--- src/rtl/instr_encoder.sv ---
// Packs loader-supplied instruction fields into 32-bit MIPS words and streams them,
// with ascending word addresses, to the instruction-memory write port.
module instr_encoder #(
  parameter int ADDR_W    = 8,
  parameter int BASE_ADDR = 0,
  parameter int MAX_WORDS = 256
) (
  input  logic              clk,
  input  logic              reset,
  input  logic              start,
  input  logic [3:0]        op_sel,
  input  logic [4:0]        rs,
  input  logic [4:0]        rt,
  input  logic [4:0]        rd,
  input  logic [4:0]        shamt,
  input  logic [15:0]       imm16,
  input  logic [25:0]       target26,
  input  logic              in_valid,
  output logic              in_ready,
  output logic [31:0]       instr_word,
  output logic [ADDR_W-1:0] instr_addr,
  output logic              out_valid,
  input  logic              out_ready,
  output logic [ADDR_W:0]   word_count,
  output logic              err,
  output logic              done
);

  localparam logic [ADDR_W-1:0] L_BASE = ADDR_W'(BASE_ADDR);
  localparam logic [ADDR_W:0]   L_MAX  = (ADDR_W + 1)'(MAX_WORDS);

  typedef enum logic [1:0] {
    ST_IDLE,
    ST_RUN,
    ST_FULL
  } state_t;

  state_t              r_state;
  logic [ADDR_W-1:0]   r_nextAddr;
  logic [31:0]         w_word;
  logic                w_legal;
  logic                w_accept;
  logic [ADDR_W:0]     w_countInc;

  // Field packing mirrors the decoder; unused fields (rs for sll/lui, shamt for add/or) are forced to zero.
  always_comb begin
    w_word  = 32'h0000_0000;
    w_legal = 1'b1;
    case (op_sel)
      4'd0:    w_word = {6'h00, 5'd0, rt, rd, shamt, 6'h00};
      4'd1:    w_word = {6'h00, rs, rt, rd, 5'd0, 6'h20};
      4'd2:    w_word = {6'h00, rs, rt, rd, 5'd0, 6'h25};
      4'd3:    w_word = {6'h02, target26};
      4'd4:    w_word = {6'h03, target26};
      4'd5:    w_word = {6'h04, rs, rt, imm16};
      4'd6:    w_word = {6'h05, rs, rt, imm16};
      4'd7:    w_word = {6'h08, rs, rt, imm16};
      4'd8:    w_word = {6'h0C, rs, rt, imm16};
      4'd9:    w_word = {6'h0D, rs, rt, imm16};
      4'd10:   w_word = {6'h0F, 5'd0, rt, imm16};
      4'd11:   w_word = {6'h23, rs, rt, imm16};
      4'd12:   w_word = {6'h2B, rs, rt, imm16};
      default: w_legal = 1'b0;
    endcase
  end

  assign in_ready   = (r_state == ST_RUN) && (!out_valid || out_ready);
  assign w_accept   = in_valid && in_ready;
  assign w_countInc = word_count + 1'b1;

  // start wins over a same-cycle accept, so its fields are simply never looked at.
  always_ff @(posedge clk or negedge reset) begin
    if (!reset) begin
      r_state    <= ST_IDLE;
      r_nextAddr <= L_BASE;
      instr_word <= 32'h0000_0000;
      instr_addr <= '0;
      out_valid  <= 1'b0;
      word_count <= '0;
      err        <= 1'b0;
      done       <= 1'b0;
    end else if (start) begin
      r_state    <= ST_RUN;
      r_nextAddr <= L_BASE;
      out_valid  <= 1'b0;
      word_count <= '0;
      err        <= 1'b0;
      done       <= 1'b0;
    end else begin
      if (w_accept && w_legal) begin
        instr_word <= w_word;
        instr_addr <= r_nextAddr;
        out_valid  <= 1'b1;
        r_nextAddr <= r_nextAddr + 1'b1;
        if (word_count != L_MAX) begin
          word_count <= w_countInc;
        end
        if (w_countInc >= L_MAX) begin
          r_state <= ST_FULL;
          done    <= 1'b1;
        end
      end else if (out_ready) begin
        out_valid <= 1'b0;
      end
      if (w_accept && !w_legal) begin
        err <= 1'b1;
      end
    end
  end

endmodule
--- config.mk ---
export PLATFORM = ihp-sg13g2
export DESIGN_NAME = instr_encoder
export DESIGN_NICKNAME = d
export VERILOG_FILES = /design/src/rtl/instr_encoder.sv
export SDC_FILE = /design/constraint.sdc
export NUM_CORES = 1
export LEC_CHECK = 0
export CAP_MARGIN = 20
export CORE_MARGIN = 17
export CORE_UTILIZATION = 38
export DETAILED_ROUTE_END_ITERATION = 16
export DONT_BUFFER_PORTS = 1
export SYNTH_ARGS = -nofsm -noshare
export SYNTH_HDL_FRONTEND = slang
export SYNTH_SLANG_ARGS = --single-unit
export TNS_END_PERCENT = 10
--- constraint.sdc ---
create_clock -name clk -period 1.4 [get_ports clk]
set_input_delay 0.14 -clock clk [delete_from_list [all_inputs] [get_ports clk]]
set_output_delay 0.14 -clock clk [all_outputs]
set_load 0.005 [all_outputs]
==> results of run 1 <==
[flip-flops by register name, indices dropped and copies added, names as in the netlist]
signal,cells
err,1
word_count,9
out_valid,1
instr_word,31
r_nextAddr,8
done,1
instr_addr,8
r_state,1
[layout by cell type, fill, tap and decap left out, types with 9 or more instances in the layout]
| cell | Yosys | final |
|---|---|---|
| nand3_1 | 17 | 17 |
| a221oi_1 | 13 | 13 |
| buf_1 | 19 | 28 |
| o21ai_1 | 15 | 15 |
| inv_1 | 29 | 33 |
| nand2_1 | 17 | 16 |
| dfrbpq_1 | 60 | 60 |
| buf_8 | 3 | 17 |
| mux2_1 | 9 | 9 |
| dlygate4sd3_1 | 0 | 44 |
| nor2_1 | 44 | 44 |
| a22oi_1 | 52 | 52 |
| a21oi_1 | 21 | 21 |
[worst paths after layout]
kind / start / endpoint / slack (ps)
worst min-delay path: start / instr_word[21]$_DFFE_PN0P_ / 10
min in group asynchronous: reset / instr_word[8]$_DFFE_PN0P_ / 40
worst max-delay path: r_state[0]$_DFFE_PN0P_ / out_valid$_DFFE_PN0P_ / 100
max in group asynchronous: reset / r_nextAddr[6]$_DFFE_PN0P_ / 890
worst min register to register: instr_word[1]$_DFFE_PN0P_ / instr_word[1]$_DFFE_PN0P_ / 300
worst max register to register: r_state[0]$_DFFE_PN0P_ / out_valid$_DFFE_PN0P_ / 100
[power by group through the flow]
stage | Combinational (µW) | Clock [µW] | Sequential, µW
global placement | 313 | 0 | 2690
CTS | 425 | 1400 | 2670
global route | 519 | 1480 | 2690
finish | 469 | 1370 | 2670
floorplan | 286 | 0 | 2640
detailed placement | 324 | 0 | 2690
[layer usage]
layer	GRT usage, %	vias up
Metal1	-	1562
Metal5	0	-
Metal3	12.00	113
Metal4	0.5926	4
Metal2	19.91	1527
[repair_timing]
action                     4_1_cts  5_1_grt
hold buffers                    43        2
resized for setup                0        1
hold endpoints to repair       107       56
setup endpoints to repair        0        1
[synthesized netlist by cell type]
library cell	count	area, µm²
nor2_1	44	319.3
nand2_1	17	123.4
tielo	1	7.258
nand2b_1	6	54.43
dfrbpq_1	60	2939
a22oi_1	52	564.1
xnor2_1	8	116.1
buf_4	3	43.55
and2_1	2	18.14
nor3_1	8	72.58
buf_8	3	70.76
buf_1	19	137.9
nand3b_1	1	12.70
or2_1	3	27.22
nand4_1	7	76.20
xor2_1	8	116.1
a21oi_1	21	190.5
and4_1	4	58.06
nor2_2	7	76.20
nor4_1	2	21.77
and3_1	2	25.40
a21oi_2	6	87.09
a221oi_1	13	188.7
nand3_1	17	154.2
buf_2	3	27.22
nor3_2	1	16.33
o21ai_1	15	136.1
nor2b_1	8	72.58
inv_1	29	157.9
or4_1	1	14.52
a21o_1	3	38.10
mux2_1	9	163.3
nor2b_2	2	25.40
[metrics by stage]
step,setup WS (ps),hold WS (ps),std cells,utilization [%],power (µW)
after detailed placement,172.5,206.2,387,38.73,3017
after global placement,217.7,207.5,387,38.73,3006
final,97.74,9.692,456,46.34,4505
after floorplan,239.7,237.0,385,-,2925
after global routing,26.83,-35.56,456,46.34,4683
after CTS,35.52,-83.31,451,45.79,4504
[final cells by class]
cell class	instances	area (µm²)	area share [%]
inverter	29	157.9	2.155
timing repair buffer	78	1032	14.09
tie	1	7.258	0.09908
sequential	60	2939	40.13
clock inverter	4	21.77	0.2973
multi-input combinational	267	2774	37.87
clock buffer	17	391.9	5.351
[kinds of logic (layout without fill, tap and decap cells)]
group                  after synthesis  after routing  share of synthesized area [%]
AO/OA/AOI/OAI                      110            110                          19.58
XOR/XNOR                            16             16                          3.775
buffers and inverters               57            128                          7.107
flip-flops                          60             60                          47.77
multiplexers                         9              9                          2.654
other                                1              1                         0.1180
AND/OR/NAND/NOR                    132            132                          18.99
==> impl_results.md, run 1 <==
* Status: finished, violations left
* Failing checks: max-fanout violations
* Detail Placement HPWL at 10.40 mm
* DR WL/cell at 33.39 µm
* Area Growth Syn to Fin at 19.02%
* Worst-path clk slew at 30 ps
* Drt via density at 7.031
* Seq/Total Area, Yosys at 47.77%
* Routed wl Metal4 at 708 µm
* RSZ-0062 raised after global routing: false
* Clock Skew at 9.199 ps
* Worst path bufs/invs at 2
* Worst Reg-to-Reg Cells at 6
* Skew-Pair Late Insertion Delay at 330 ps
* Yosys reg bits at 60
* Final Hold Fails at 0
* Actual slew at the worst max-slew pin at 384.6 ps
* Post-Layout Inst Area at 7325 µm²
* Setup TNS at 0 ps
* CTS Buffer Depth at 2
* PwrDens at 615.0 nW/µm²
* Port bufs at 0
* Largest net degree at the start of global routing at 61
* Die W at 161.3 µm
* Avg Cell Area, Syn at 15.99 µm²
* Well Taps at 0
* Die height at 161.3 µm
* Ratio of final minimum period to clock period at 93.02%
* Routability cong. at 0.5757
* Hold Path Stages at 2
* Max-fanout violation count at 2
* Fmax at 767.9 MHz
* First-pass GRT wire length at 22.72 mm
* Final min period at 1302 ps
* Die area at 26,010 µm²
* Clock share of power at 30.4%
* Synth Instances at 385
* Gate power share at 10.4%
* Row cnt at 33
* Sequential power share at 59.2%
* DR WL Metal3 at 6.648 mm
* Final nets at 525
* DRT Metal2 WL at 7.848 mm
* Fillers at 924
* CTS Sinks at 60
* Initial antenna violation count at 0
* Crit path depth at 6
* CTS Buf Count at 17
* DRT iter0 DRCs at 192
* Antenna Diode Count at 0
* Crit path cell chain: nor2b_2 > and3_1 > buf_1 > nand2_2 > a21oi_1 > dlygate4sd3_1
* Mapped Nets at 456
* Share of layout cells above drive strength 1 at 8.772%
* Startpoint class of the critical path: flop
* Rel. slew slack at 84.66%
* NetSw at 842.3 µW
* Detailed Route WL at 15.23 mm
* CP peak stage delay at 370 ps
* DR DRC count at 0
* Setup bufs post-CTS at 0
* Synth cell types at 33
* CP max FO at 6
* ANT nets after route at 0
* Leakage at 0.5774 µW
* H-tree depth at 4
* Total GRT Usage at 7.879%
* Synth Cell Area at 6154 µm²
* Crit path capture type: flop
* Slew Limit Fails at 0
* Max VDD drop at 0.007584 V
* Top routing layer in use: Metal5
* HP Class: in2reg
* Net Sw Frac at 18.70%
* Internal power at 3662 µW
* Slowest CP cell: dlygate4sd3_1
* CP delay by family, top: buffers and inverters
* Initial core utilization at 38.93%
* Max-cap violations at 0
* CTS root buf: buf_4
* Total grt overflow at 0
* Number of global-route vias before repair at 3,182
* YS warnings at 1
* Endpoints failing setup at 0
* CORE AREA at 15,810 µm²
* Critical Path AT at 1520 ps
* CTS tree: built
* Critical path type: reg2reg
* Area after DPL at 6122 µm²
* Ports at 124
* Via count at 3,206
* Worst Path Required at 1620 ps
* DR pass1 iterations at 4
Note: power is estimated with default switching activity, not from simulation.
==> run 2: changes to the inputs <==
Settings changed: ABC_AREA set to 1, CORE_ASPECT_RATIO set to 0.5.
==> impl_results.md, run 2 <==
* ANT nets after route at 0 (unchanged)
* Critical Path AT at 1510 ps (was 1520 ps)
* Total GRT Usage at 7.545% (was 7.879%)
* Internal power at 4515 µW (was 3662 µW)
* Initial core utilization at 40.48% (was 38.93%)
* Drt via density at 6.594 (was 7.031)
* Routed wl Metal4 at 649 µm (was 708 µm)
* Total grt overflow at 0 (unchanged)
* Max VDD drop at 0.01723 V (was 0.007584 V)
* Leading area contributor after synthesis: dfrbpq_1 (unchanged)
* Yosys reg bits at 60 (unchanged)
* Avg Cell Area, Syn at 15.42 µm² (was 15.99 µm²)
* Clock Skew at 11.25 ps (was 9.199 ps)
* Ports at 124 (unchanged)
* Largest registers: instr_word: 31 flops, word_count: 9 flops (unchanged)
* Status: finished, violations left (unchanged)
* Actual slew at the worst max-slew pin at 276.0 ps (was 384.6 ps)
* CORE AREA at 13,370 µm² (was 15,810 µm²)
* Detailed Route WL at 13.92 mm (was 15.23 mm)
* PwrDens at 776.4 nW/µm² (was 615.0 nW/µm²)
* Skew-Pair Late Insertion Delay at 300 ps (was 330 ps)
* Share of layout cells above drive strength 1 at 8.390% (was 8.772%)
* Clock share of power at 42.8% (was 30.4%)
* Port bufs at 0 (unchanged)
* Synth Cell Area at 5414 µm² (was 6154 µm²)
* Die W at 202.8 µm (was 161.3 µm)
* H-tree depth at 4 (unchanged)
* Final min period at 1337 ps (was 1302 ps)
* CTS Buffer Depth at 2 (unchanged)
* Most frequent cells in the layout: inv_1, dfrbpq_1, dlygate4sd3_1 (was dfrbpq_1, a22oi_1, nor2_1, dlygate4sd3_1, inv_1)
* Leading cell type in the layout, fill and taps excluded: inv_1 (was dfrbpq_1)
* Synth cell types at 24 (was 33)
* Main synth FF type: dfrbpq_1 (unchanged)
* Setup TNS at 0 ps (unchanged)
* Crit path from: op_sel[2] (was r_state[0]$_DFFE_PN0P_)
* Slew Limit Fails at 0 (unchanged)
* Mapped Nets at 422 (was 456)
* Sequential power share at 49.2% (was 59.2%)
* Total power at 5518 µW (was 4505 µW)
* Via count at 2,908 (was 3,206)
* Max-cap violations at 0 (unchanged)
* Routability cong. at 0.5326 (was 0.5757)
* Final Hold Fails at 0 (unchanged)
* Detail Placement HPWL at 9.275 mm (was 10.40 mm)
* First-pass GRT wire length at 20.21 mm (was 22.72 mm)
* FF-to-FF Start: out_valid$_DFFE_PN0P_ (was r_state[0]$_DFFE_PN0P_)
* Net Sw Frac at 18.17% (was 18.70%)
* HP Start: imm16[2] (was start)
* DR WL Metal3 at 5.554 mm (was 6.648 mm)
* Leakage at 0.4508 µW (was 0.5774 µW)
* Final nets at 510 (was 525)
* Largest net degree at the start of global routing at 34 (was 61)
* Startpoint class of the critical path: input port (was flop)
* DR WL/cell at 31.57 µm (was 33.39 µm)
* Gate power share at 8.0% (was 10.4%)
* Die area at 24,010 µm² (was 26,010 µm²)
* Worst Path Required at 1570 ps (was 1620 ps)
* Ratio of final minimum period to clock period at 95.48% (was 93.02%)
* Rel. slew slack at 88.99% (was 84.66%)
* Commonest cells in the netlist: dfrbpq_1, inv_1, nand2_1, a21oi_1, a22oi_1 (was dfrbpq_1, a22oi_1, nor2_1, inv_1, a21oi_1)
* Antenna Diode Count at 0 (unchanged)
* Seq/Total Area, Yosys at 54.30% (was 47.77%)
* CTS tree: built (unchanged)
* Initial antenna violation count at 0 (unchanged)
* CP max FO at 8 (was 6)
* Area Growth Syn to Fin at 31.27% (was 19.02%)
* Synth Instances at 351 (was 385)
* Most frequent cell after synthesis: dfrbpq_1 (unchanged)
* DR pass1 iterations at 4 (unchanged)
* Critical path type: in2reg (was reg2reg)
* Worst-path clk slew at 30 ps (about the same)
* CTS root buf: buf_8 (was buf_4)
* HP Class: in2reg (unchanged)
* Biggest register: instr_word (unchanged)
* Number of global-route vias before repair at 2,777 (was 3,182)
* Dominant cells by area after synthesis: dfrbpq_1, a22oi_1, a21oi_1 (was dfrbpq_1, a22oi_1, nor2_1)
* Die height at 118.4 µm (was 161.3 µm)
* NetSw at 1002 µW (was 842.3 µW)
* Row cnt at 21 (was 33)
* DRT iter0 DRCs at 171 (was 192)
* Well Taps at 0 (unchanged)
* YS warnings at 1 (unchanged)
* Max reg flops at 31 (unchanged)
* Final hold slack at 14.91 ps (was 9.692 ps)
* DR DRC count at 0 (unchanged)
* DRT Metal2 WL at 7.676 mm (was 7.848 mm)
* Post-synth top area share at 54.30% (was 47.77%)
* Fmax at 748.1 MHz (was 767.9 MHz)
* CTS Sinks at 60 (unchanged)
* Max-fanout violation count at 1 (was 2)
* CTS Buf Count at 17 (unchanged)
* Crit path capture type: flop (unchanged)
* Failing checks: max-fanout violations (unchanged)
* Endpoints failing setup at 0 (unchanged)
## run 2: repair_timing
item / in CTS / in global routing
endpoints found under the setup margin: 0 / 3
gates resized for setup: 0 / 3
setup buffers: 0 / 2
hold endpoints to repair: 60 / 4
hold buffers: 43 / 5
## run 2: cell type report
type / count / area [µm²]
multi-input cells: 218 / 2007
clock buffers: 17 / 749.3
repair buffers: 83 / 1067
fillers: 721 / 6267
tie cells: 1 / 7.258
flip-flops and latches: 60 / 2939
clock inverters: 4 / 21.77
inverters: 58 / 315.7
## run 2: metal layers
layer	part of all wire, %	global-route usage, %
Metal2	55	20.82
Metal3	40	10.63
Metal4	4.7	0.1336
Metal5	0.30	0
## run 2: kinds of logic after synthesis
group,Yosys count,synth area share (%)
buf+inv,72,8.648
compound gates,101,18.34
other cells,1,0.1341
simple gates,116,18.24
mux,1,0.3352
flops,60,54.30
## run 2: power groups by stage
stage               combinational (µW)  clock [µW]  sequential [µW]
floorplan                          243           0             2680
global placement                   287           0             2740
detailed placement                 302           0             2740
CTS                                409        2380             2730
global route                       488        2470             2740
finish                             439        2360             2720
## run 2: critical path, cell delays in order
cell,delay (ps)
nor2_1,120
inv_1,70
o21ai_1,220
buf_2,200
buf_1,170
a22oi_1,110
dlygate4sd3_1,400
a22oi_1,60
## run 2: path summary, 6_finish.rpt
path	end	slack [ps]	depth (start not counted)
min in group asynchronous	instr_word[4]$_DFFE_PN0P_	470	2
worst min register to register	r_state[0]$_DFFE_PN0P_	280	2
worst min-delay path	instr_word[2]$_DFFE_PN0P_	10	2
max in group asynchronous	instr_addr[3]$_DFFE_PN0P_	430	4
worst max register to register	instr_word[21]$_DFFE_PN0P_	160	10
worst max-delay path	instr_word[14]$_DFFE_PN0P_	60	8
## run 2: stage by stage
step | instance area (µm²) | setup slack (ps) | cells | utilization [%]
2_1_floorplan | 5414 | 365.0 | 351 | -
3_3_place_gp | 5456 | 203.9 | 360 | 40.79
6_report | 7107 | 63.31 | 441 | 53.14
4_1_cts | 6929 | 86.43 | 424 | 51.81
3_5_place_dp | 5456 | 144.4 | 360 | 40.79
5_1_grt | 7107 | -4.620 | 441 | 53.14
==> run 3: changes to the inputs <==
Settings changed: ABC_AREA 1 to not set.
Clock period 1.4 ns to 1.3 ns, I/O delays scaled along.
==> impl_results.md, run 3 (synthesis results as in run 1) <==
* Critical path type: reg2reg (was in2reg)
* Biggest register: instr_word (unchanged)
* DR DRC count at 0 (unchanged)
* Endpoints failing setup at 0 (unchanged)
* Detail Placement HPWL at 10.48 mm (was 9.275 mm)
* Leading cell type in the layout, fill and taps excluded: dfrbpq_1 (was inv_1)
* Setup TNS at 0 ps (unchanged)
* Crit path from: r_state[0]$_DFFE_PN0P_ (was op_sel[2])
* FF-to-FF Start: r_state[0]$_DFFE_PN0P_ (was out_valid$_DFFE_PN0P_)
* Internal power at 4804 µW (was 4515 µW)
* Max VDD drop at 0.01239 V (was 0.01723 V)
* ANT nets after route at 0 (unchanged)
* Via count at 2,927 (was 2,908)
* Largest net degree at the start of global routing at 61 (was 34)
* Net Sw Frac at 17.55% (was 18.17%)
* Max reg flops at 31 (unchanged)
* RSZ-0062 raised after global routing: false
* Final nets at 502 (was 510)
* Crit path cell chain: nor2b_2 > and3_1 > nand3b_1 > buf_8 > buf_1 > buf_4 > nor2_1 > a22oi_1 (was nor2_1 > inv_1 > o21ai_1 > buf_2 > buf_1 > a22oi_1 > dlygate4sd3_1 > a22oi_1)
* Gate power share at 7.4% (was 8.0%)
* Die W at 214.0 µm (was 202.8 µm)
* Ratio of final minimum period to clock period at 88.46%
* CTS tree: built (unchanged)
* Clock Skew at 10.03 ps (was 11.25 ps)
* Most frequent cells in the layout: dfrbpq_1, a22oi_1, nor2_1 (was inv_1, dfrbpq_1, dlygate4sd3_1)
* Initial antenna violation count at 0 (unchanged)
* Detailed Route WL at 14.33 mm (was 13.92 mm)
* DRT iter0 DRCs at 212 (was 171)
* CORE AREA at 15,610 µm² (was 13,370 µm²)
* Fmax at 869.5 MHz
* Startpoint class of the critical path: flop (was input port)
* CTS root buf: buf_8 (unchanged)
* Skew-Pair Late Insertion Delay at 290 ps (was 300 ps)
* Worst Path Required at 1460 ps (was 1570 ps)
* PwrDens at 799.3 nW/µm² (was 776.4 nW/µm²)
* Well Taps at 0 (unchanged)
* Die height at 124.0 µm (was 118.4 µm)
* Slew Limit Fails at 0 (unchanged)
* Total GRT Usage at 7.115% (was 7.545%)
* Sequential power share at 49.3% (was 49.2%)
* Area Growth Syn to Fin at 18.46% (was 31.27%)
* HP Class: in2reg (unchanged)
* Number of global-route vias before repair at 3,129 (was 2,777)
* First-pass GRT wire length at 21.34 mm (was 20.21 mm)
* Worst-path clk slew at 30 ps (about the same)
* Clock share of power at 43.4% (was 42.8%)
* Failing checks: negative hold slack, max-fanout violations (was max-fanout violations)
* CTS Buffer Depth at 2 (unchanged)
* CP max FO at 8 (unchanged)
* DR WL/cell at 33.09 µm (was 31.57 µm)
* Drt via density at 6.760 (was 6.594)
* Initial core utilization at 39.43% (was 40.48%)
* Actual slew at the worst max-slew pin at 440.1 ps (was 276.0 ps)
* Share of layout cells above drive strength 1 at 9.700% (was 8.390%)
* Status: finished, violations left (unchanged)
* Critical Path AT at 1310 ps (was 1510 ps)
* Crit path capture type: flop (unchanged)
* Ports at 124 (unchanged)
* H-tree depth at 4 (unchanged)
* Die area at 26,530 µm² (was 24,010 µm²)
* NetSw at 1023 µW (was 1002 µW)
* DR pass1 iterations at 4 (unchanged)
* Row cnt at 23 (was 21)
* Antenna Diode Count at 0 (unchanged)
* Rel. slew slack at 82.45% (was 88.99%)
* HP Start: imm16[4] (was imm16[2])
* Leakage at 0.5708 µW (was 0.4508 µW)
* Final Hold Fails at 1 (was 0)
* Max-fanout violation count at 3 (was 1)
* CP peak stage delay at 180 ps (was 400 ps)
* Largest registers: instr_word: 31 flops, word_count: 9 flops (unchanged)
* Max-cap violations at 0 (unchanged)
* CTS Sinks at 60 (unchanged)
* Slowest CP cell: dfrbpq_1 (was dlygate4sd3_1)
* Routability cong. at 0.5132 (was 0.5326)
* Port bufs at 0 (unchanged)
* Final hold slack at -8.879 ps (was 14.91 ps)
* CTS Buf Count at 17 (unchanged)
* Final min period at 1150 ps
* Total grt overflow at 0 (unchanged)
==> run 3: cell type report <==
| cell class | instances | area [µm²] |
|---|---|---|
| clock buffers | 17 | 749.3 |
| clock inverters | 4 | 21.77 |
| fillers | 900 | 8317 |
| inverters | 29 | 157.9 |
| multi-input cells | 267 | 2771 |
| flip-flops and latches | 60 | 2939 |
| tie cells | 1 | 7.258 |
| repair buffers | 55 | 644.1 |
==> run 3: stage by stage <==
stage | power, µW | util (%) | setup slack, ps | instance area, µm² | instances
6_report | 5827 | 46.71 | 150.0 | 7290 | 433
5_1_grt | 6037 | 46.71 | 16.10 | 7290 | 433
4_1_cts | 5840 | 45.99 | 81.22 | 7178 | 426
3_5_place_dp | 3249 | 39.27 | 119.5 | 6129 | 388
3_3_place_gp | 3240 | 39.27 | 154.0 | 6129 | 388
2_1_floorplan | 3150 | - | 149.7 | 6154 | 385
==> run 3: final timing paths <==
check,depth (start not counted),endpoint,slack [ps]
min in group asynchronous,1,word_count[3]$_DFFE_PN0P_,70
setup reg to reg,8,instr_word[15]$_DFFE_PN0P_,150
hold / removal,2,instr_word[4]$_DFFE_PN0P_,-9
max in group asynchronous,1,instr_word[8]$_DFFE_PN0P_,550
hold reg to reg,2,instr_word[4]$_DFFE_PN0P_,300
setup / recovery,8,instr_word[15]$_DFFE_PN0P_,150
==> run 3: timing repair <==
action / 4_1_cts / 5_1_grt
endpoints found under the hold margin: 77 / 47
setup buffers: 0 / 1
setup endpoints to repair: 0 / 4
hold buffers: 17 / 3
resized for setup: 0 / 3
==> run 3: routing by layer <==
metal / routed length [µm] / GRT usage [%] / up-vias
Metal4: 347 / 0 / 0
Metal5: 0 / 0 / -
Metal1: - / - / 1518
Metal2: 7476 / 16.52 / 1343
Metal3: 6503 / 12.34 / 66
==> run 3: worst max-delay path, delay by kind of cell (launching register included) <==
family | cells | cell delay, ps
flip-flops | 1 | 180
buffers and inverters | 3 | 310
AO/OA/AOI/OAI | 1 | 60
AND/OR/NAND/NOR | 4 | 470
==> run 3: power groups by stage <==
| stage | registers, µW | logic [µW] | clock network [µW] |
|---|---|---|---|
| final | 2870 | 429 | 2530 |
| after global routing | 2900 | 483 | 2660 |
| after CTS | 2890 | 390 | 2560 |
| after detailed placement | 2900 | 346 | 0 |
| after global placement | 2900 | 335 | 0 |
| after floorplan | 2840 | 308 | 0 |
